==> config.mk <==
export PLATFORM = asap7
export DESIGN_NAME = mpmc9_ch_arbiter
export DESIGN_NICKNAME = d
export VERILOG_FILES = /design/src/rtl/mpmc9_pkg.sv /design/src/rtl/mpmc9_rr_pick.sv /design/src/rtl/mpmc9_ch_arbiter.sv
export SDC_FILE = /design/constraint.sdc
export NUM_CORES = 1
export LEC_CHECK = 0
export ABC_CLOCK_PERIOD_IN_PS = 520
export BUFFER_PORTS_ARGS = -buffer_cell BUFx2_ASAP7_75t_R
export CORE_MARGIN = 0.75
export CORE_UTILIZATION = 59
export CORNER = TC
export DETAILED_ROUTE_END_ITERATION = 12
export PLACE_DENSITY = 0.85
export RECOVER_POWER = 25
export SLEW_MARGIN = 5
export SYNTH_ARGS = -nofsm -noshare
export SYNTH_HDL_FRONTEND = slang
export SYNTH_SLANG_ARGS = --single-unit
==> constraint.sdc <==
# times in ps, capacitances in fF
create_clock -name clk -period 520 [get_ports clk]
set_input_delay 104 -clock clk [delete_from_list [all_inputs] [get_ports clk]]
set_output_delay 104 -clock clk [all_outputs]
set_load 2 [all_outputs]
==> src/rtl/mpmc9_pkg.sv <==
// rtl/mpmc9_pkg.sv - controller state encoding and channel arbiter types
package mpmc9_pkg;

  typedef enum logic [3:0] {
    IDLE      = 4'h0,
    ACTIVATE  = 4'h1,
    READ_CMD  = 4'h2,
    WRITE_CMD = 4'h3,
    PRECHARGE = 4'h4,
    REFRESH   = 4'h5
  } mpmc9_state_t;

  typedef enum logic [1:0] {
    ARB_SEARCH  = 2'd0,
    ARB_GRANTED = 2'd1,
    ARB_BUSY    = 2'd2
  } arb_state_t;

  localparam logic [3:0] NO_CH = 4'hF;

  function automatic logic [7:0] ch_onehot(input logic [2:0] idx);
    logic [7:0] r;
    r = 8'h00;
    r[idx] = 1'b1;
    return r;
  endfunction

endpackage

==> src/rtl/mpmc9_rr_pick.sv <==
// rtl/mpmc9_rr_pick.sv - round-robin search starting after the last winner
module mpmc9_rr_pick (
  input  logic [7:0] req,
  input  logic [2:0] last,
  output logic [2:0] winner,
  output logic       any
);

  logic [2:0] idx;

  // Scan last+1 .. last+8 (mod 8) so the last winner is considered last.
  always_comb begin
    winner = last;
    any    = 1'b0;
    idx    = last;
    for (int i = 1; i <= 8; i++) begin
      idx = last + 3'(i);
      if (!any && req[idx]) begin
        winner = idx;
        any    = 1'b1;
      end
    end
  end

endmodule

==> src/rtl/mpmc9_ch_arbiter.sv <==
// rtl/mpmc9_ch_arbiter.sv - 8-channel arbiter with burst limit and optional fixed-priority channel 0
module mpmc9_ch_arbiter
  import mpmc9_pkg::*;
#(
  parameter int MAX_BURST = 4,
  parameter bit PRI_CH0   = 1'b1
) (
  input  logic       clk,
  input  logic       rst,
  input  logic [3:0] state,
  input  logic [7:0] req,
  input  logic       done,
  output logic [3:0] ch,
  output logic [7:0] grant,
  output logic       ch_valid
);

  localparam logic [3:0] BURST_LIM = 4'(MAX_BURST - 1);

  arb_state_t arb_q, arb_d;
  logic [3:0] ch_q, ch_d;
  logic [7:0] grant_q, grant_d;
  logic       valid_q, valid_d;
  logic [2:0] last_q, last_d;
  logic [3:0] burst_q, burst_d;
  // No burst history exists until the first accepted grant after reset.
  logic       lvalid_q, lvalid_d;

  logic [2:0] rr_win;
  logic       rr_any;
  logic [2:0] win;

  mpmc9_rr_pick u_pick (
    .req    (req),
    .last   (last_q),
    .winner (rr_win),
    .any    (rr_any)
  );

  always_comb begin
    if (PRI_CH0 && req[0])
      win = 3'd0;
    else if (lvalid_q && req[last_q] && (burst_q < BURST_LIM))
      win = last_q;
    else
      win = rr_win;
  end

  always_comb begin
    arb_d    = arb_q;
    ch_d     = ch_q;
    grant_d  = grant_q;
    valid_d  = valid_q;
    last_d   = last_q;
    burst_d  = burst_q;
    lvalid_d = lvalid_q;
    case (arb_q)
      ARB_SEARCH: begin
        if (rr_any) begin
          ch_d    = {1'b0, win};
          grant_d = ch_onehot(win);
          valid_d = 1'b1;
          arb_d   = ARB_GRANTED;
        end else begin
          ch_d    = NO_CH;
          grant_d = 8'h00;
          valid_d = 1'b0;
        end
      end
      ARB_GRANTED: begin
        if (state != IDLE) begin
          arb_d    = ARB_BUSY;
          last_d   = ch_q[2:0];
          lvalid_d = 1'b1;
          if (lvalid_q && ch_q[2:0] == last_q)
            burst_d = (burst_q < BURST_LIM) ? burst_q + 4'd1 : burst_q;
          else
            burst_d = 4'd0;
        end else if (!req[ch_q[2:0]]) begin
          ch_d    = NO_CH;
          grant_d = 8'h00;
          valid_d = 1'b0;
          arb_d   = ARB_SEARCH;
        end
      end
      ARB_BUSY: begin
        if (done) begin
          ch_d    = NO_CH;
          grant_d = 8'h00;
          valid_d = 1'b0;
          arb_d   = ARB_SEARCH;
        end
      end
      default: begin
        ch_d    = NO_CH;
        grant_d = 8'h00;
        valid_d = 1'b0;
        arb_d   = ARB_SEARCH;
      end
    endcase
  end

  always_ff @(posedge clk) begin
    if (rst) begin
      arb_q    <= ARB_SEARCH;
      ch_q     <= NO_CH;
      grant_q  <= 8'h00;
      valid_q  <= 1'b0;
      last_q   <= 3'd7;
      burst_q  <= 4'd0;
      lvalid_q <= 1'b0;
    end else begin
      arb_q    <= arb_d;
      ch_q     <= ch_d;
      grant_q  <= grant_d;
      valid_q  <= valid_d;
      last_q   <= last_d;
      burst_q  <= burst_d;
      lvalid_q <= lvalid_d;
    end
  end

  assign ch       = ch_q;
  assign grant    = grant_q;
  assign ch_valid = valid_q;

endmodule

==> asap7_excerpts/config.mk <==
# Excerpt of asap7/config.mk
# A value set with ?= is a default, which the design's own settings replace.
export DONT_USE_CELLS          = *x1p*_ASAP7* *xp*_ASAP7*
export DONT_USE_CELLS          += SDF* ICG*
export IO_PLACER_H             ?= M4
export IO_PLACER_V             ?= M5
export MIN_ROUTING_LAYER       ?= M2
export MIN_CLK_ROUTING_LAYER   ?= M4
export MAX_ROUTING_LAYER       ?= M7
==> asap7_excerpts/tech.lef <==
# Excerpt of asap7/lef/asap7_tech_1x_201209.lef
LAYER M1
  TYPE ROUTING ;
  DIRECTION VERTICAL ;
  PITCH 0.036 ;
  WIDTH 0.018 ;
END M1
LAYER M2
  TYPE ROUTING ;
  DIRECTION HORIZONTAL ;
  WIDTH 0.018 ;
  PITCH 0.045 0.036 ;
END M2
LAYER M3
  TYPE ROUTING ;
  DIRECTION VERTICAL ;
  PITCH 0.036 ;
  WIDTH 0.018 ;
END M3
LAYER M4
  TYPE ROUTING ;
  DIRECTION HORIZONTAL ;
  PITCH 0.048 ;
  WIDTH 0.024 ;
END M4
LAYER M5
  TYPE ROUTING ;
  DIRECTION VERTICAL ;
  PITCH 0.048 ;
  WIDTH 0.024 ;
END M5
LAYER M6
  TYPE ROUTING ;
  DIRECTION HORIZONTAL ;
  PITCH 0.064 ;
  WIDTH 0.032 ;
END M6
LAYER M7
  TYPE ROUTING ;
  DIRECTION VERTICAL ;
  PITCH 0.064 ;
  WIDTH 0.032 ;
  TYPE ROUTING ;
  DIRECTION VERTICAL ;
END M7
# Excerpt of asap7/lef/asap7sc7p5t_28_R_1x_220121a.lef
SITE asap7sc7p5t
  CLASS CORE ;
  SIZE 0.054 BY 0.270 ;
END asap7sc7p5t
==> asap7_excerpts/setRC.tcl <==
# Excerpt of asap7/setRC.tcl
# Resistance in kohm and capacitance in fF, per um of wire. Final timing uses extracted values instead.
set_layer_rc -layer M2 -resistance 4.62311E-02 -capacitance 1.84542E-01
set_layer_rc -layer M3 -resistance 3.63251E-02 -capacitance 1.53955E-01
set_layer_rc -layer M4 -resistance 2.03083E-02 -capacitance 1.89434E-01
set_layer_rc -layer M5 -resistance 1.93005E-02 -capacitance 1.71593E-01
set_layer_rc -layer M6 -resistance 1.18619E-02 -capacitance 1.76146E-01
set_layer_rc -layer M7 -resistance 1.25311E-02 -capacitance 1.47030E-01
set_wire_rc -signal -resistance 3.23151E-02 -capacitance 1.73323E-01
set_wire_rc -clock -resistance 5.13971E-02 -capacitance 1.44549E-01
==> asap7_excerpts/cells.lib <==
/* Parts of the Liberty data used for synthesis and timing (excerpt, values as in the source).
   Cells: for some kinds of gate, the type with the most instances after synthesis (run 1). It also
   covers part of the worst setup path after synthesis (run 1). Some of that path's arcs have their
   delay table, with only the index points near the path's slews and loads. Of an arc's conditions,
   only those that set its delay on the path are kept. All files have the units and conditions of
   the first. Everything else is left out. */
/* asap7/lib/NLDM/asap7sc7p5t_AO_RVT_TT_nldm_211120.lib.gz */
library (asap7sc7p5t_AO_RVT_TT_nldm_211120) {
  delay_model : table_lookup;
  capacitive_load_unit (1,ff);
  leakage_power_unit : "1pW";
  time_unit : "1ps";
  voltage_unit : "1V";
  input_threshold_pct_fall : 50;
  input_threshold_pct_rise : 50;
  nom_temperature : 25;
  nom_voltage : 0.7;
  output_threshold_pct_fall : 50;
  output_threshold_pct_rise : 50;
  slew_lower_threshold_pct_fall : 10;
  slew_lower_threshold_pct_rise : 10;
  slew_upper_threshold_pct_fall : 90;
  slew_upper_threshold_pct_rise : 90;
  operating_conditions (PVT_0P7V_25C) {
    process : 1;
    temperature : 25;
    voltage : 0.7;
  }
  lu_table_template (delay_template_7x7_x1) {
    variable_1 : input_net_transition;
    variable_2 : total_output_net_capacitance;
  }
  cell (AO32x1_ASAP7_75t_R) {
    area : 0.11664;
    pin (Y) {
      direction : output;
      function : "(A1 * A2 * A3) + (B1 * B2)";
      timing () {
        related_pin : "A3";
        timing_sense : positive_unate;
        timing_type : combinational;
        when : "(A1 * A2 * B1 * !B2)";
        cell_rise (delay_template_7x7_x1) {
          index_1 ("5, 10, 20");
          index_2 ("0.72, 1.44");
          values ( \
            "23.019, 26.7841", \
            "24.0355, 27.7982", \
            "25.7983, 29.5538" \
          );
        }
      }
    }
    pin (A1) {
      direction : input;
      capacitance : 0.502399;
    }
    pin (A2) {
      direction : input;
      capacitance : 0.416872;
    }
    pin (A3) {
      direction : input;
      capacitance : 0.465327;
    }
    pin (B1) {
      direction : input;
      capacitance : 0.443051;
    }
    pin (B2) {
      direction : input;
      capacitance : 0.401133;
    }
  }
}
/* asap7/lib/NLDM/asap7sc7p5t_INVBUF_RVT_TT_nldm_220122.lib.gz */
library (asap7sc7p5t_INVBUF_RVT_TT_nldm_211120) {
  lu_table_template (delay_template_7x7_x1) {
    variable_1 : input_net_transition;
    variable_2 : total_output_net_capacitance;
  }
  cell (BUFx4f_ASAP7_75t_R) {
    area : 0.11664;
    pin (Y) {
      direction : output;
      function : "A";
      timing () {
        related_pin : "A";
        timing_sense : positive_unate;
        timing_type : combinational;
        cell_fall (delay_template_7x7_x1) {
          index_1 ("5, 10");
          index_2 ("5.76, 11.52");
          values ( \
            "20.5875, 25.786", \
            "22.2991, 27.5197" \
          );
        }
      }
    }
    pin (A) {
      direction : input;
      capacitance : 1.00419;
    }
  }
  cell (INVx1_ASAP7_75t_R) {
    area : 0.04374;
    leakage_power () {
      value : 51.1588;
    }
    pin (Y) {
      direction : output;
      function : "!A";
      timing () {
        related_pin : "A";
        timing_sense : negative_unate;
        timing_type : combinational;
        cell_rise (delay_template_7x7_x1) {
          index_1 ("10, 20, 40");
          index_2 ("1.44, 2.88");
          values ( \
            "11.6159, 17.3129", \
            "15.2686, 21.1646", \
            "20.6986, 28.2361" \
          );
        }
      }
    }
    pin (A) {
      direction : input;
      capacitance : 0.619928;
    }
  }
}
/* asap7/lib/NLDM/asap7sc7p5t_OA_RVT_TT_nldm_211120.lib.gz */
library (asap7sc7p5t_OA_RVT_TT_nldm_211120) {
  cell (OA211x2_ASAP7_75t_R) {
    area : 0.11664;
    leakage_power () {
      value : 158.446;
    }
    pin (Y) {
      direction : output;
      function : "(A1 * B * C) + (A2 * B * C)";
    }
    pin (A1) {
      direction : input;
      capacitance : 0.488092;
    }
    pin (A2) {
      direction : input;
      capacitance : 0.516908;
    }
    pin (B) {
      direction : input;
      capacitance : 0.393812;
    }
    pin (C) {
      direction : input;
      capacitance : 0.404454;
    }
  }
}
/* asap7/lib/NLDM/asap7sc7p5t_SEQ_RVT_TT_nldm_220123.lib */
library (asap7sc7p5t_SEQ_RVT_TT_nldm_220123) {
  cell (DFFHQNx1_ASAP7_75t_R) {
    area : 0.2916;
    leakage_power () {
      value : 229.737;
    }
    pin (QN) {
      direction : output;
      function : "IQN";
    }
    pin (CLK) {
      direction : input;
      capacitance : 0.474736;
    }
    pin (D) {
      direction : input;
      capacitance : 0.558822;
    }
    ff (IQN,IQNN) {
      clocked_on : "CLK";
      next_state : "!D";
    }
  }
}
/* asap7/lib/NLDM/asap7sc7p5t_SIMPLE_RVT_TT_nldm_211120.lib.gz */
library (asap7sc7p5t_SIMPLE_RVT_TT_nldm_211120) {
  lu_table_template (delay_template_7x7_x1) {
    variable_1 : input_net_transition;
    variable_2 : total_output_net_capacitance;
  }
  cell (AND4x2_ASAP7_75t_R) {
    area : 0.11664;
    pin (Y) {
      direction : output;
      function : "(A * B * C * D)";
      timing () {
        related_pin : "C";
        timing_sense : positive_unate;
        timing_type : combinational;
        cell_rise (delay_template_7x7_x1) {
          index_1 ("10, 20, 40");
          index_2 ("1.44, 2.88");
          values ( \
            "36.4583, 41.1861", \
            "38.2882, 43.0265", \
            "41.8059, 46.535" \
          );
        }
      }
    }
    pin (A) {
      direction : input;
      capacitance : 0.594102;
    }
    pin (B) {
      direction : input;
      capacitance : 0.551155;
    }
    pin (C) {
      direction : input;
      capacitance : 0.548683;
    }
    pin (D) {
      direction : input;
      capacitance : 0.565816;
    }
  }
  cell (NAND2x1_ASAP7_75t_R) {
    area : 0.08748;
    leakage_power () {
      value : 91.2355;
    }
    pin (Y) {
      direction : output;
      function : "(!A) + (!B)";
    }
    pin (A) {
      direction : input;
      capacitance : 0.990183;
    }
    pin (B) {
      direction : input;
      capacitance : 0.990331;
    }
  }
  cell (OR3x1_ASAP7_75t_R) {
    area : 0.08748;
    leakage_power () {
      value : 98.7865;
    }
    pin (Y) {
      direction : output;
      function : "(A) + (B) + (C)";
      timing () {
        related_pin : "B";
        timing_sense : positive_unate;
        timing_type : combinational;
        cell_rise (delay_template_7x7_x1) {
          index_1 ("20, 40");
          index_2 ("0.72, 1.44, 2.88");
          values ( \
            "18.5964, 21.6863, 27.5411", \
            "22.7478, 25.8686, 31.7771" \
          );
        }
      }
    }
    pin (A) {
      direction : input;
      capacitance : 0.591509;
    }
    pin (B) {
      direction : input;
      capacitance : 0.553062;
    }
    pin (C) {
      direction : input;
      capacitance : 0.553348;
    }
  }
}
# == Word level (Yosys, flattened, before mapping) ==
# Index checks and enable logic that the tools add are counted.
# totals
register_bits,23
wordCells,120
output_inout_bits,13
# classes
n_reduce_logical,24
n_eq_ne,9
addsub,8
magnitude_cmp,12
muxes,60
# ops
operator,count
"< comparator 3 x 4 -> 1 bit, second input constant",10
two-way mux 8 bit,4
two-way mux 3 bit,10
binary-select mux 1 bit (select 3 bit),9
two-way mux 4 bit,6
case mux 8 bit (3 select lines),1
two-way mux 1 bit,22
"adder 3 bit, second input constant",4
case mux 4 bit (3 select lines),1
logical AND 1 bit,11
AND reduction 3 bit,3
two-way mux 2 bit,4
"inequality test 2 bit, second input constant",4
logical NOT 1 bit,7
"adder 3 x 2 -> 3 bit, second input constant",2
case mux 2 bit (3 select lines),1
"adder 4 x 1 -> 4 bit, second input constant",1
"< comparator 4 x 2 -> 1 bit, second input constant",1
nonzero test 4 bit,1
"adder 3 x 1 -> 3 bit, second input constant",1
demux 1 bit (select 3 bit),1
equality test 3 bit,1
"greater-or-equal comparator 3 x 1 -> 1 bit, second input constant",1
"inequality test 3 bit, second input constant",1
other kinds (6),6

# == Logic depth before layout (Yosys ltp) ==
# Gate-level depths: netlist (run 1).
# logic_depth
word_depth,33
mapped_depth,12
ltp_nobuf,9

# == Hierarchy ==
# Synthesis (run 1) repeated with hierarchy kept, for this count alone.
# unflattened
hier_cells,273
area_unflattened_um2,31.653
# by_module_without_submodules
module,instances,seq_area_each_um2,area_each_um2,cells_per_inst
mpmc9_ch_arbiter,1,6.707,20.077,164
mpmc9_rr_pick,1,0.000,11.577,109

# == Worst setup path before layout (run 1) ==
# No wires, ideal clock.
# synth_path
kind,in2reg
startpoint,in req[0]
endpoint,"reg grant_q[2], in the netlist grant[2]"
arrival_time_ps,417.7
cell_stages,10
setup_slack_ps,81.8
n_path_buf,1
path_cell_list,BUFx4f INVx1 OA211x2 OR3x1 AND4x2 AND5x2 AOI221x1 NAND2x1 AND4x2 AO32x1
# synth_between
elab_chain_len,32
word_cells_on_any_way,61
# synth_rtl
element,line_no,rtl
from (decl),mpmc9_ch_arbiter.sv:11,"input logic [7:0] req,"
binary-select mux 1 bit (select 3 bit),mpmc9_rr_pick.sv:18,if (!any && req[idx]) begin
two-way mux 1 bit (not written as such),mpmc9_rr_pick.sv:18,
two-way mux 1 bit,mpmc9_rr_pick.sv:18,
logical NOT 1 bit,mpmc9_rr_pick.sv:18,
logical AND 1 bit,mpmc9_rr_pick.sv:18,
two-way mux 1 bit,mpmc9_rr_pick.sv:18,
logical NOT 1 bit,mpmc9_rr_pick.sv:18,
logical AND 1 bit,mpmc9_rr_pick.sv:18,
[16 not listed],--,
two-way mux 3 bit,mpmc9_ch_arbiter.sv:43,else if (lvalid_q && req[last_q] && (burst_q < BURST_LIM))
two-way mux 3 bit,mpmc9_ch_arbiter.sv:41,if (PRI_CH0 && req[0])
< comparator 3 x 4 -> 1 bit (not written as such) / greater-or-equal comparator 3 x 1 -> 1 bit (equally long branches),mpmc9_pkg.sv:24,r[idx] = 1'b1;
logical AND 1 bit (not written as such),mpmc9_pkg.sv:24,
two-way mux 1 bit (not written as such),mpmc9_pkg.sv:24,
demux 1 bit (select 3 bit),mpmc9_pkg.sv:24,
two-way mux 8 bit,mpmc9_ch_arbiter.sv:59,if (rr_any) begin
case mux 8 bit (3 select lines),mpmc9_ch_arbiter.sv:57,case (arb_q)
to (signal assigned),mpmc9_ch_arbiter.sv:115,grant_q <= grant_d;
to (decl),mpmc9_ch_arbiter.sv:22,"logic [7:0] grant_q, grant_d;"
# Several ways; a longest one is shown, not always the timed one. The select of a mux whose other input is x is not followed.
# A chain may end at the register's enable or synchronous reset.

# == Worst setup path after layout (run 1) ==
# layout_path
startpoint,reg last_q[1]
endpoint,"reg grant_q[6], in the netlist grant[6]"
# layout_between
elab_chain_len,33
word_cells_on_any_way,64
# layout_rtl
element,line_no,rtl
from (decl),mpmc9_ch_arbiter.sv:24,"logic [2:0] last_q, last_d;"
from (signal assigned),mpmc9_ch_arbiter.sv:117,last_q <= last_d;
adder 3 x 1 -> 3 bit,mpmc9_rr_pick.sv:17,idx = last + 3'(i);
binary-select mux 1 bit (select 3 bit),mpmc9_rr_pick.sv:18,
two-way mux 1 bit (not written as such),mpmc9_rr_pick.sv:18,
two-way mux 1 bit,mpmc9_rr_pick.sv:18,
logical NOT 1 bit,mpmc9_rr_pick.sv:18,
logical AND 1 bit,mpmc9_rr_pick.sv:18,
two-way mux 1 bit,mpmc9_rr_pick.sv:18,
logical NOT 1 bit,mpmc9_rr_pick.sv:18,
[17 not listed],--,
two-way mux 3 bit,mpmc9_ch_arbiter.sv:43,
two-way mux 3 bit,mpmc9_ch_arbiter.sv:41,
< comparator 3 x 4 -> 1 bit (not written as such) / greater-or-equal comparator 3 x 1 -> 1 bit (equally long branches),mpmc9_pkg.sv:24,
logical AND 1 bit (not written as such),mpmc9_pkg.sv:24,
two-way mux 1 bit (not written as such),mpmc9_pkg.sv:24,
demux 1 bit (select 3 bit),mpmc9_pkg.sv:24,
two-way mux 8 bit *,mpmc9_ch_arbiter.sv:59,
case mux 8 bit (3 select lines) *,mpmc9_ch_arbiter.sv:57,
# Mark *: on every way between the ends. The rest lies on a longest branch, timed or not. The select of a mux whose other input is x is not followed.

# == The excerpt's cells in the synthesized netlist (run 1) ==
# synth_cell_usage
lib_cell,count,area_um2
INVx1,32,1.400
NAND2x1,28,2.449
DFFHQNx1,23,6.707
OA211x2,23,2.683
OR3x1,23,2.012
AO32x1,9,1.050
AND4x2,2,0.233
BUFx4f,1,0.117
other types (26),113,12.816
total,254,29.466

# == Worst setup path after synthesis (run 1), arc by arc ==
# No wires, ideal clock.
# synth_path_start
kind,in2reg
port_arrival_ps,104.0
# synth_arcs
lib_cell,arc,edge_in_out,input_transition_ps,fanout,load_cap_fF,cell_delay_ps,out_arrival_ps
BUFx4f,A->Y,fall->fall,0.0,9,7.61,20.5,124.5
INVx1,A->Y,fall->rise,17.4,4,2.03,16.7,141.2
OA211x2,A2->Y,rise->rise,21.9,4,3.54,36.3,177.5
OR3x1,B->Y,rise->rise,23.5,2,1.55,22.9,200.4
AND4x2,D->Y,rise->rise,17.1,4,2.93,42.8,243.2
AND5x2,D->Y,rise->rise,23.7,6,4.03,49.5,292.7
AOI221x1,A2->Y,rise->fall,27.7,4,3.15,35.3,328.0
NAND2x1,A->Y,fall->rise,55.9,2,0.97,26.0,354.1
AND4x2,C->Y,rise->rise,26.4,3,1.40,39.3,393.3
AO32x1,A3->Y,rise->rise,16.7,1,0.56,24.4,417.7
# synth_capture
arrival_time_ps,417.7
t_required_ps,499.5
setup_slack_ps,81.8

==> impl_metrics.json, run 1 <==
{
  "routabilityCongestion": 0.546,
  "crit_type": "reg -> reg",
  "hold_end": "ch[3]$_SDFFE_PP1P_",
  "period_share_pct": 87.6,
  "p_leak_uw": 0.0264,
  "yosysTopAreaCellShare_pct": 22.8,
  "grt_pass1_vias": 2112,
  "crit_fanout": 30,
  "drcViolationCount": 0,
  "core_area_sq_um": 47.4,
  "track_usage_pct": 8.94,
  "final.setup.tns_ps": 0,
  "cp-start-kind": "flop",
  "ff2ff_setup_slack_ps": 64,
  "outcome": "completed",
  "critPathRequiredTime_ps": 559,
  "grt_pass1_wl_microns": 889,
  "fin_area_sq_um": 32.3,
  "wire_per_inst_microns": 1.65,
  "avgSynthCellArea_sq_um": 0.116,
  "gr-total-overflow": 0,
  "critPathArrivalTime_ps": 494,
  "htree_levels": 1,
  "syn_inst": 254,
  "die_h_microns": 8.57,
  "pre_cts_ws_ps": 45.8,
  "maxSlewViolCount": 0,
  "r2r-start": "last_q[1]$_SDFFE_PP1P_",
  "skew_ps": 4.31,
  "maxCapViolations": 0,
  "finalHoldViolCount": 0,
  "placement_rows": 25,
  "tritoncts": "done",
  "reg2reg_depth": 10,
  "clkTransAtPathRegs_ps": 42,
  "fmax_mhz": 2200,
  "peakVddDrop_v": 0.00137,
  "tightest_slew_ps": 106,
  "final.setup.worst_slack_ps": 64.4,
  "crit_slowest_cell": "DFFHQNx1",
  "ys_ff_latch": 23,
  "cts_resized": 0,
  "synth_area_sq_um": 29.5,
  "hold_path.class": "reg -> reg",
  "dpl_cell_area_sq_um": 31.8,
  "worstSkewPairLatency_ps": 49,
  "hpwl_microns": 438,
  "ys_seq_area_share_pct": 22.8,
  "reg2reg_to": "grant[6]$_SDFFE_PP0P_",
  "grt_max_degree": 31,
  "crit_path_end_kind": "flop",
  "vias": 2352,
  "viasPerCell": 7.24,
  "diodes": 0,
  "path_cells": "BUFx3 -> NOR2x1 -> XNOR2x2 -> OR3x2 -> AND4x2 -> AND5x2 -> AOI221x1 -> NAND2x1 -> AND4x2 -> AO32x1",
  "drtAntennaViolNets": 0,
  "fin_cells": 325,
  "floorplan.initialDensity_pct": 62.2,
  "cts_made_buffers": 3,
  "synth_top_cell_by_area": "DFFHQNx1",
  "postCtsHoldBufs": 0,
  "io_buffers": 27,
  "relSlewSlack_pct": 66.9,
  "ys_types": 34,
  "die_area_sq_um": 73.4,
  "regArea_sq_um": 6.71,
  "yosysWarningCount": 1,
  "multi_input_area_sq_um": 20.0,
  "nNetsFinal": 291,
  "first_iter_violations": 55,
  "syn_to_final_growth_pct": 9.45,
  "synthArstFlopShare_pct": 0,
  "critPathMostFrequentCell": "AND4x2",
  "power_density_nw_per_um2": 6990,
  "startpoint": "last_q[1]$_SDFFE_PP1P_",
  "clockBufferDepth": 2,
  "drt_wl_total_microns": 535,
  "ios": 28,
  "setup_violations": 0,
  "synth_most_common_cell": "INVx1",
  "cts_root_buffer": "BUFx2",
  "place_inst": 321,
  "num-fill-cells": 275,
  "rsz0062_at_grt": "false",
  "layout-drive-gt1-share_pct": 34.2,
  "synth_common_cells": "INVx1 (32), NAND2x1 (28), DFFHQNx1 (23), OA211x2 (23), OR3x1 (23)",
  "cts_setup_buffers": 0,
  "worstHoldStart": "ch[3]$_SDFFE_PP1P_",
  "synthTopCellsByArea": "DFFHQNx1 (23%), OA211x2 (9.1%), NAND2x1 (8.3%), OR3x1 (6.8%), INVx1 (4.8%)",
  "die_x_microns": 8.57,
  "synth_fp_nets": 269,
  "synthFlopType": "DFFHQNx1",
  "fin_crit_ps": 456,
  "clock_sinks": 23,
  "cpPeakStageDelay_ps": 58,
  "whs_path_depth": 1,
  "dr.pass1.iters": 4
}
==> routing by layer <==
layer  share of wire, %  global-route usage (%)  routed length, microns  vias up
M2                   37                    19.9                     198     1246
M1                    -                       -                       -      945
M4                  9.0                    2.20                      48       19
M6                    0                       0                       0        0
M5                  2.4                    2.07                      13        0
M7                    0                       0                       0        -
M3                   51                    18.7                     274      142
==> report_power, final <==
part	internal, uW	switching [uW]	leakage, uW	total, uW
clock	14.0	16.7	0.000512	30.7
sequential	63.3	8.85	0.00510	72.1
combinational	58.7	64.0	0.0208	123
==> stage by stage <==
step / utilization [%] / hold slack (ps) / total power [uW]
after floorplan: - / 50.7 / 183
final: 68.1 / 52.6 / 226
after global routing: 68.1 / 54.0 / 233
after CTS: 68.1 / 52.6 / 225
after global placement: 67.2 / 52.2 / 196
after detailed placement: 67.2 / 53.7 / 197
==> worst max-delay path by stage <==
stage / end / slack, ps / cells after the start
6_report: grant[6]$_SDFFE_PP0P_ / 64 / 10
5_1_grt: grant[2]$_SDFFE_PP0P_ / 53 / 10
4_1_cts: grant[6]$_SDFFE_PP0P_ / 73 / 10
3_5_place_dp: grant[6]$_SDFFE_PP0P_ / 46 / 10
3_3_place_gp: grant[6]$_SDFFE_PP0P_ / 53 / 10
2_1_floorplan: grant[2]$_SDFFE_PP0P_ / 82 / 10
==> worst max-delay path, delay by kind of cell (launching register included) <==
kind / cells / cell delay, ps
simple gates: 6 / 223
buf+inv: 1 / 45
compound gates: 2 / 64
flops: 1 / 58
xor+xnor: 1 / 43
==> kinds of logic after synthesis <==
kind of cell / count (synthesis) / share of synthesized area, %
buffers and inverters: 46 / 9.45
XOR/XNOR: 10 / 5.49
AO/OA/AOI/OAI: 69 / 27.4
AND/OR/NAND/NOR: 106 / 34.9
flip-flops: 23 / 22.8
==> final cells by class <==
cell class	instances	share of cell area [%]
Clock buffer	4	1.31
Inverter	34	4.79
Multi-Input combinational cell	185	61.9
Sequential cell	23	20.8
Tap cell	50	4.52
Timing Repair Buffer	29	6.65
==> sequential cells by signal, summed over array words and instances (netlist names) <==
| signal | flops |
|---|---|
| ch_valid | 1 |
| burst_q | 4 |
| grant | 8 |
| ch | 4 |
| last_q | 3 |
| arb_q | 2 |
| lvalid_q | 1 |
==> placed cells by master (no fill, tap or decap), types with 2 or more instances in the layout <==
| cell type | instances |
|---|---|
| OR2x2 | 5 |
| OAI21x1 | 5 |
| INVx1 | 32 |
| AOI221x1 | 3 |
| NOR3x1 | 7 |
| BUFx3 | 2 |
| AND4x2 | 2 |
| AND3x1 | 6 |
| NAND2x1 | 28 |
| AND4x1 | 5 |
| OR3x1 | 23 |
| OA211x2 | 23 |
| DFFHQNx1 | 23 |
| XNOR2x2 | 5 |
| AO21x1 | 13 |
| AND2x2 | 10 |
| AOI21x1 | 5 |
| NOR2x1 | 11 |
| BUFx2 | 30 |
| XOR2x2 | 4 |
| OR4x1 | 6 |
| AO32x1 | 9 |
| OA21x2 | 7 |
| AO221x1 | 2 |
No activity file was read; power rests on OpenSTA's default activity.
==> run 2: changes to the inputs <==
--- a/config.mk
+++ b/config.mk
@@ -7,7 +7,7 @@
 export LEC_CHECK = 0
 export ABC_CLOCK_PERIOD_IN_PS = 520
 export BUFFER_PORTS_ARGS = -buffer_cell BUFx2_ASAP7_75t_R
-export CORE_MARGIN = 0.75
+export CORE_MARGIN = 1
 export CORE_UTILIZATION = 59
 export CORNER = TC
 export DETAILED_ROUTE_END_ITERATION = 12
==> constraint.sdc (replaced) <==
# times in ps, capacitances in fF
create_clock -name clk -period 520 [get_ports clk]
set_input_delay 26 -clock clk [delete_from_list [all_inputs] [get_ports clk]]
set_output_delay 26 -clock clk [all_outputs]
set_load 2 [all_outputs]
==> run 2 against run 1 <==
Clock power about the same; combinational power about the same; sequential power hardly changed; critical path type unchanged; critical endpoint is now grant[4]$_SDFFE_PP0P_; largest power group unchanged.
==> impl_metrics.json, run 2 (same netlist as run 1, synthesis figures left out) <==
{
  "outcome": "completed",
  "peakVddDrop_v": 0.00172,
  "drt_wl_total_microns": 546,
  "maxCapViolations": 0,
  "core_area_sq_um": 47.4,
  "crit_type": "reg -> reg",
  "grt_pass1_vias": 2099,
  "fmax_mhz": 2210,
  "path_cells": "BUFx3 -> NOR2x1 -> XNOR2x2 -> OR3x1 -> AND4x2 -> AND5x2 -> AOI221x1 -> NAND2x1 -> AND4x2 -> AO32x1",
  "track_usage_pct": 8.37,
  "cts_made_buffers": 3,
  "tritoncts": "done",
  "cpPeakStageDelay_ps": 63,
  "die_h_microns": 9.07,
  "drcViolationCount": 0,
  "critPathMostFrequentCell": "AND4x2",
  "combPwrFrac_pct": 54.5,
  "tightest_slew_ps": 107,
  "startpoint": "last_q[1]$_SDFFE_PP1P_",
  "clock_sinks": 23,
  "wire_per_inst_microns": 1.68,
  "placement_rows": 25,
  "io_buffers": 27,
  "layout_common_cells": "INVx1 (32), BUFx2 (30), NAND2x1 (28)",
  "skew_ps": 4.84,
  "critPathArrivalTime_ps": 491,
  "cp_top_family": "simple AND/OR/NAND/NOR gates",
  "clkPwrFrac_pct": 13.5,
  "cts_setup_buffers": 0,
  "floorplan.initialDensity_pct": 62.2,
  "drtAntennaViolNets": 0,
  "cts_resized": 0,
  "p_leak_uw": 0.0264,
  "postCtsHoldBufs": 0,
  "largest_reg_flops": 8,
  "cp-start-kind": "flop",
  "setup_violations": 0,
  "power_density_nw_per_um2": 7000,
  "grt_pass1_wl_microns": 888,
  "diodes": 0,
  "r2r-start": "last_q[1]$_SDFFE_PP1P_",
  "clockBufferDepth": 2,
  "hpwl_microns": 440,
  "relSlewSlack_pct": 66.5,
  "grt_max_degree": 30,
  "worstSkewPairLatency_ps": 50,
  "hold_path.class": "in -> reg",
  "dr.pass1.iters": 2,
  "first_iter_violations": 42,
  "period_share_pct": 87.1,
  "syn_to_final_growth_pct": 9.45,
  "layout-drive-gt1-share_pct": 34.2,
  "hold_ws_ps": 3.72,
  "pwr-share-seq_pct": 32.0,
  "p_total_uw": 226,
  "die_x_microns": 9.07,
  "clkTransAtPathRegs_ps": 39,
  "routabilityCongestion": 0.518,
  "p_int_uw": 136,
  "die_area_sq_um": 82.2,
  "rsz0062_at_grt": "false",
  "gr-total-overflow": 0,
  "switching_share_pct": 39.7,
  "fin_crit_ps": 453,
  "ios": 28,
  "critPathRequiredTime_ps": 558,
  "viasPerCell": 7.22,
  "htree_levels": 1,
  "worstPathBufferInverterCount": 1,
  "pre_cts_ws_ps": 74.6,
  "layout_commonest_cell": "INVx1",
  "final.setup.worst_slack_ps": 67.2,
  "vias": 2348,
  "num-fill-cells": 252,
  "nNetsFinal": 291,
  "worstHoldStart": "rst",
  "finalHoldViolCount": 0,
  "crit_path_end_kind": "flop",
  "crit_slowest_cell": "DFFHQNx1",
  "cts_root_buffer": "BUFx2",
  "final.setup.tns_ps": 0,
  "maxSlewViolCount": 0,
  "p_sw_uw": 89.6,
  "crit_fanout": 29
}
[run 2: cell counts in the layout (fill, tap and decap cells not counted)]
No cell type changed its count.
[run 2: cell type report]
| type | instances | area [sq um] | share of cell area (%) |
|---|---|---|---|
| timing repair buffer | 29 | 2.14 | 6.65 |
| sequential | 23 | 6.71 | 20.8 |
| multi-input combinational | 185 | 20.0 | 61.9 |
| tap | 50 | 1.46 | 4.52 |
| clock buffer | 4 | 0.423 | 1.31 |
| inverter | 34 | 1.55 | 4.79 |
[run 2: per-stage QoR]
stage                     cells  area (sq um)  utilization (%)
after floorplan             254          29.5                -
after global placement      321          31.8             67.2
after CTS                   325          32.3             68.1
after global routing        325          32.3             68.1
after detailed placement    321          31.8             67.2
final                       325          32.3             68.1
[run 2: final timing paths]
check	endpoint	slack [ps]	cells after the start
setup / recovery	grant[4]$_SDFFE_PP0P_	67	10
hold / removal	lvalid_q$_SDFFE_PP0P_	4	2
setup reg to reg	grant[4]$_SDFFE_PP0P_	67	10
hold reg to reg	ch[3]$_SDFFE_PP1P_	51	1
[run 2: power groups by stage]
stage	clock network (uW)	registers [uW]	logic, uW
2_1_floorplan	0	71.2	112
3_3_place_gp	0	74.6	121
3_5_place_dp	0	74.6	122
4_1_cts	30.5	72.3	122
5_1_grt	31.7	72.9	128
6_report	30.4	72.3	123
[run 2: routing by layer]
metal | vias up | global-route usage [%] | wire length, microns
M1 | 945 | - | -
M2 | 1256 | 17.7 | 198
M3 | 127 | 17.5 | 277
M4 | 20 | 3.15 | 54
M5 | 0 | 1.95 | 16
M6 | 0 | 0 | 0
M7 | - | 0 | 0
==> run 3: changes to the inputs <==
--- a/config.mk
+++ b/config.mk
@@ -16,4 +16,6 @@
 export SLEW_MARGIN = 5
 export SYNTH_ARGS = -nofsm -noshare
 export SYNTH_HDL_FRONTEND = slang
+export SYNTH_HIERARCHICAL = 1
+export SYNTH_MINIMUM_KEEP_SIZE = 0
 export SYNTH_SLANG_ARGS = --single-unit
==> run 3 against run 2 <==
Clock skew decreased by 0.54 ps; critical path depth increased by 2; worst hold slack got worse by 0.82 ps; power decreased by 7.1%; largest cell class unchanged; die area increased by 5.7%; via count increased by 4.7%; sequential cell count unchanged; highest routed layer unchanged; setup slack got worse by 33 ps.
==> impl_metrics.json, run 3 <==
{
  "outcome": "completed",
  "placement_rows": 26,
  "nNetsFinal": 313,
  "relSlewSlack_pct": 69.5,
  "routabilityCongestion": 0.554,
  "ys_ff_latch": 23,
  "crit_path_end_kind": "flop",
  "largest_reg_flops": 8,
  "num-fill-cells": 303,
  "cp_top_family": "compound AO/OA/AOI/OAI gates",
  "synth_fp_nets": 288,
  "hpwl_microns": 476,
  "wire_per_inst_microns": 1.66,
  "reg2reg_to": "grant[1]$_SDFFE_PP0P_",
  "rsz0062_at_grt": "false",
  "tightest_slew_ps": 97.7,
  "path_cells": "INVx3 -> OR2x2 -> XNOR2x2 -> OR3x1 -> OA211x2 -> AND5x1 -> AO31x2 -> AO31x2 -> OA211x2 -> AO21x2 -> OR3x1 -> OAI22x1",
  "power_density_nw_per_um2": 6110,
  "maxCapViolations": 0,
  "htree_levels": 1,
  "viasPerCell": 7.05,
  "grt_pass1_vias": 2213,
  "finalHoldViolCount": 0,
  "grt_max_degree": 27,
  "crit_end": "grant[1]$_SDFFE_PP0P_",
  "die_area_sq_um": 86.9,
  "synthFlopType": "DFFHQNx1",
  "drtAntennaViolNets": 0,
  "startpoint": "last_q[0]$_SDFFE_PP1P_",
  "crit_slowest_cell": "DFFHQNx1",
  "postCtsHoldBufs": 0,
  "synthTopCellsByArea": "DFFHQNx1 (21%), NAND2x1 (7.7%), OA211x2 (7.7%), AO21x1 (5.5%), AND2x2 (5.0%)",
  "synth_common_cells": "INVx1 (34), NAND2x1 (28), DFFHQNx1 (23)",
  "core_area_sq_um": 51.2,
  "tritoncts": "done",
  "avgSynthCellArea_sq_um": 0.116,
  "cpPeakStageDelay_ps": 68,
  "synthArstFlopShare_pct": 0,
  "p_leak_uw": 0.0292,
  "first_iter_violations": 87,
  "die_x_microns": 9.32,
  "yosysTopAreaCellShare_pct": 21.2,
  "ios": 28,
  "track_usage_pct": 8.51,
  "layout-drive-gt1-share_pct": 41.4,
  "wl_m2_microns": 223,
  "drcViolationCount": 0,
  "cts_resized": 0,
  "period_share_pct": 93.5,
  "ys_seq_area_share_pct": 21.2,
  "ys_types": 42,
  "dpl_cell_area_sq_um": 33.9,
  "syn_to_final_growth_pct": 8.43,
  "cp-start-kind": "flop",
  "peakVddDrop_v": 0.00161,
  "clock_sinks": 23,
  "wl_m4_microns": 45,
  "diodes": 0,
  "die_h_microns": 9.32,
  "yosysWarningCount": 33,
  "vias": 2459,
  "cts_made_buffers": 3,
  "critPathRequiredTime_ps": 556,
  "worstSkewPairLatency_ps": 49,
  "p_total_uw": 210,
  "worstPathBufferInverterCount": 1,
  "gr-total-overflow": 0,
  "crit_cells": 12,
  "fmax_mhz": 2060,
  "dr_wl_m3_microns": 294,
  "layout_common_cells": "INVx1 (34), BUFx2 (30), NAND2x1 (28), DFFHQNx1 (23), OA211x2 (21)",
  "clkTransAtPathRegs_ps": 39,
  "synth_area_sq_um": 31.7,
  "ff2ff_setup_slack_ps": 34,
  "fin_crit_ps": 486,
  "r2r-start": "last_q[0]$_SDFFE_PP1P_",
  "grt_pass1_wl_microns": 986,
  "maxSlewViolCount": 0,
  "hold_path.class": "in -> reg",
  "floorplan.initialDensity_pct": 61.9,
  "skew_ps": 4.30,
  "crit_type": "reg -> reg",
  "reg2reg_depth": 12,
  "crit_fanout": 26,
  "utilization_pct": 67.1,
  "critPathArrivalTime_ps": 523,
  "cts_root_buffer": "BUFx2",
  "syn_inst": 273,
  "drt_wl_total_microns": 579,
  "layout_commonest_cell": "INVx1",
  "final.setup.tns_ps": 0,
  "synth_top_cell_by_area": "DFFHQNx1",
  "setup_violations": 0,
  "io_buffers": 27,
  "cts_setup_buffers": 0,
  "clockBufferDepth": 2,
  "dr.pass1.iters": 3,
  "fin_area_sq_um": 34.3,
  "synth_most_common_cell": "INVx1"
}
[run 3: cell count changes after synthesis, moves of 6 or more]
cell	delta
AND2x2	+8
AO21x1	+7
AO32x1	-6
NOR3x1	-7
OAI22x1	+6
OR3x1	-9
[run 3: routing by layer]
metal  track usage, %  share of wire (%)  vias to the layer above
M1                  -                  -                     1004
M2               19.5                 39                     1309
M7                  0                  0                        -
M4               2.11                7.8                       18
M3               17.7                 51                      128
M6                  0                  0                        0
M5               1.71                2.6                        0
[run 3: worst min-delay path by stage]
stage,startpoint,to,slack (ps),depth (start not counted)
after detailed placement,grant[6]$_SDFFE_PP0P_,grant[6]$_SDFFE_PP0P_,52,1
after CTS,rst,lvalid_q$_SDFFE_PP0P_,2,2
after floorplan,rst,burst_q[1]$_SDFFE_PP0P_,42,2
after global routing,rst,lvalid_q$_SDFFE_PP0P_,2,2
final,rst,lvalid_q$_SDFFE_PP0P_,3,2
after global placement,grant[6]$_SDFFE_PP0P_,grant[6]$_SDFFE_PP0P_,52,1
[run 3: logic make-up (layout without fill, tap and decap cells)]
kind of cell	count (synthesis)	in the layout	share of synthesized area, %
and+or+nand+nor	100	100	29.4
DFF	23	23	21.2
buffers and inverters	50	74	10.7
xor gates and xnor gates	9	9	4.56
AOI/OAI and AO/OA	91	91	34.1
[run 3: report_power, final]
part	switching [uW]	total, uW	internal (uW)
Clock	16.4	30.4	14.0
Sequential	6.33	66.8	60.5
Combinational	58.6	112	53.9
Total	81.3	210	128
[run 3: area by class of cell]
type                            instances  area (sq um)  share of cell area [%]
Multi-Input combinational cell        200          21.6                    62.8
Sequential cell                        23          6.71                    19.5
Timing Repair Buffer                   31          2.32                    6.75
Inverter                               39          1.79                    5.23
Tap cell                               52          1.52                    4.42
Clock buffer                            4         0.423                    1.23
[run 3: stage by stage]
stage	std cells	setup slack, ps	hold slack [ps]
floorplan	273	53.8	42.5
global placement	345	48.3	52.2
detailed placement	345	40.5	52.4
CTS	349	35.7	1.66
global route	349	22.3	2.44
finish	349	33.7	2.91
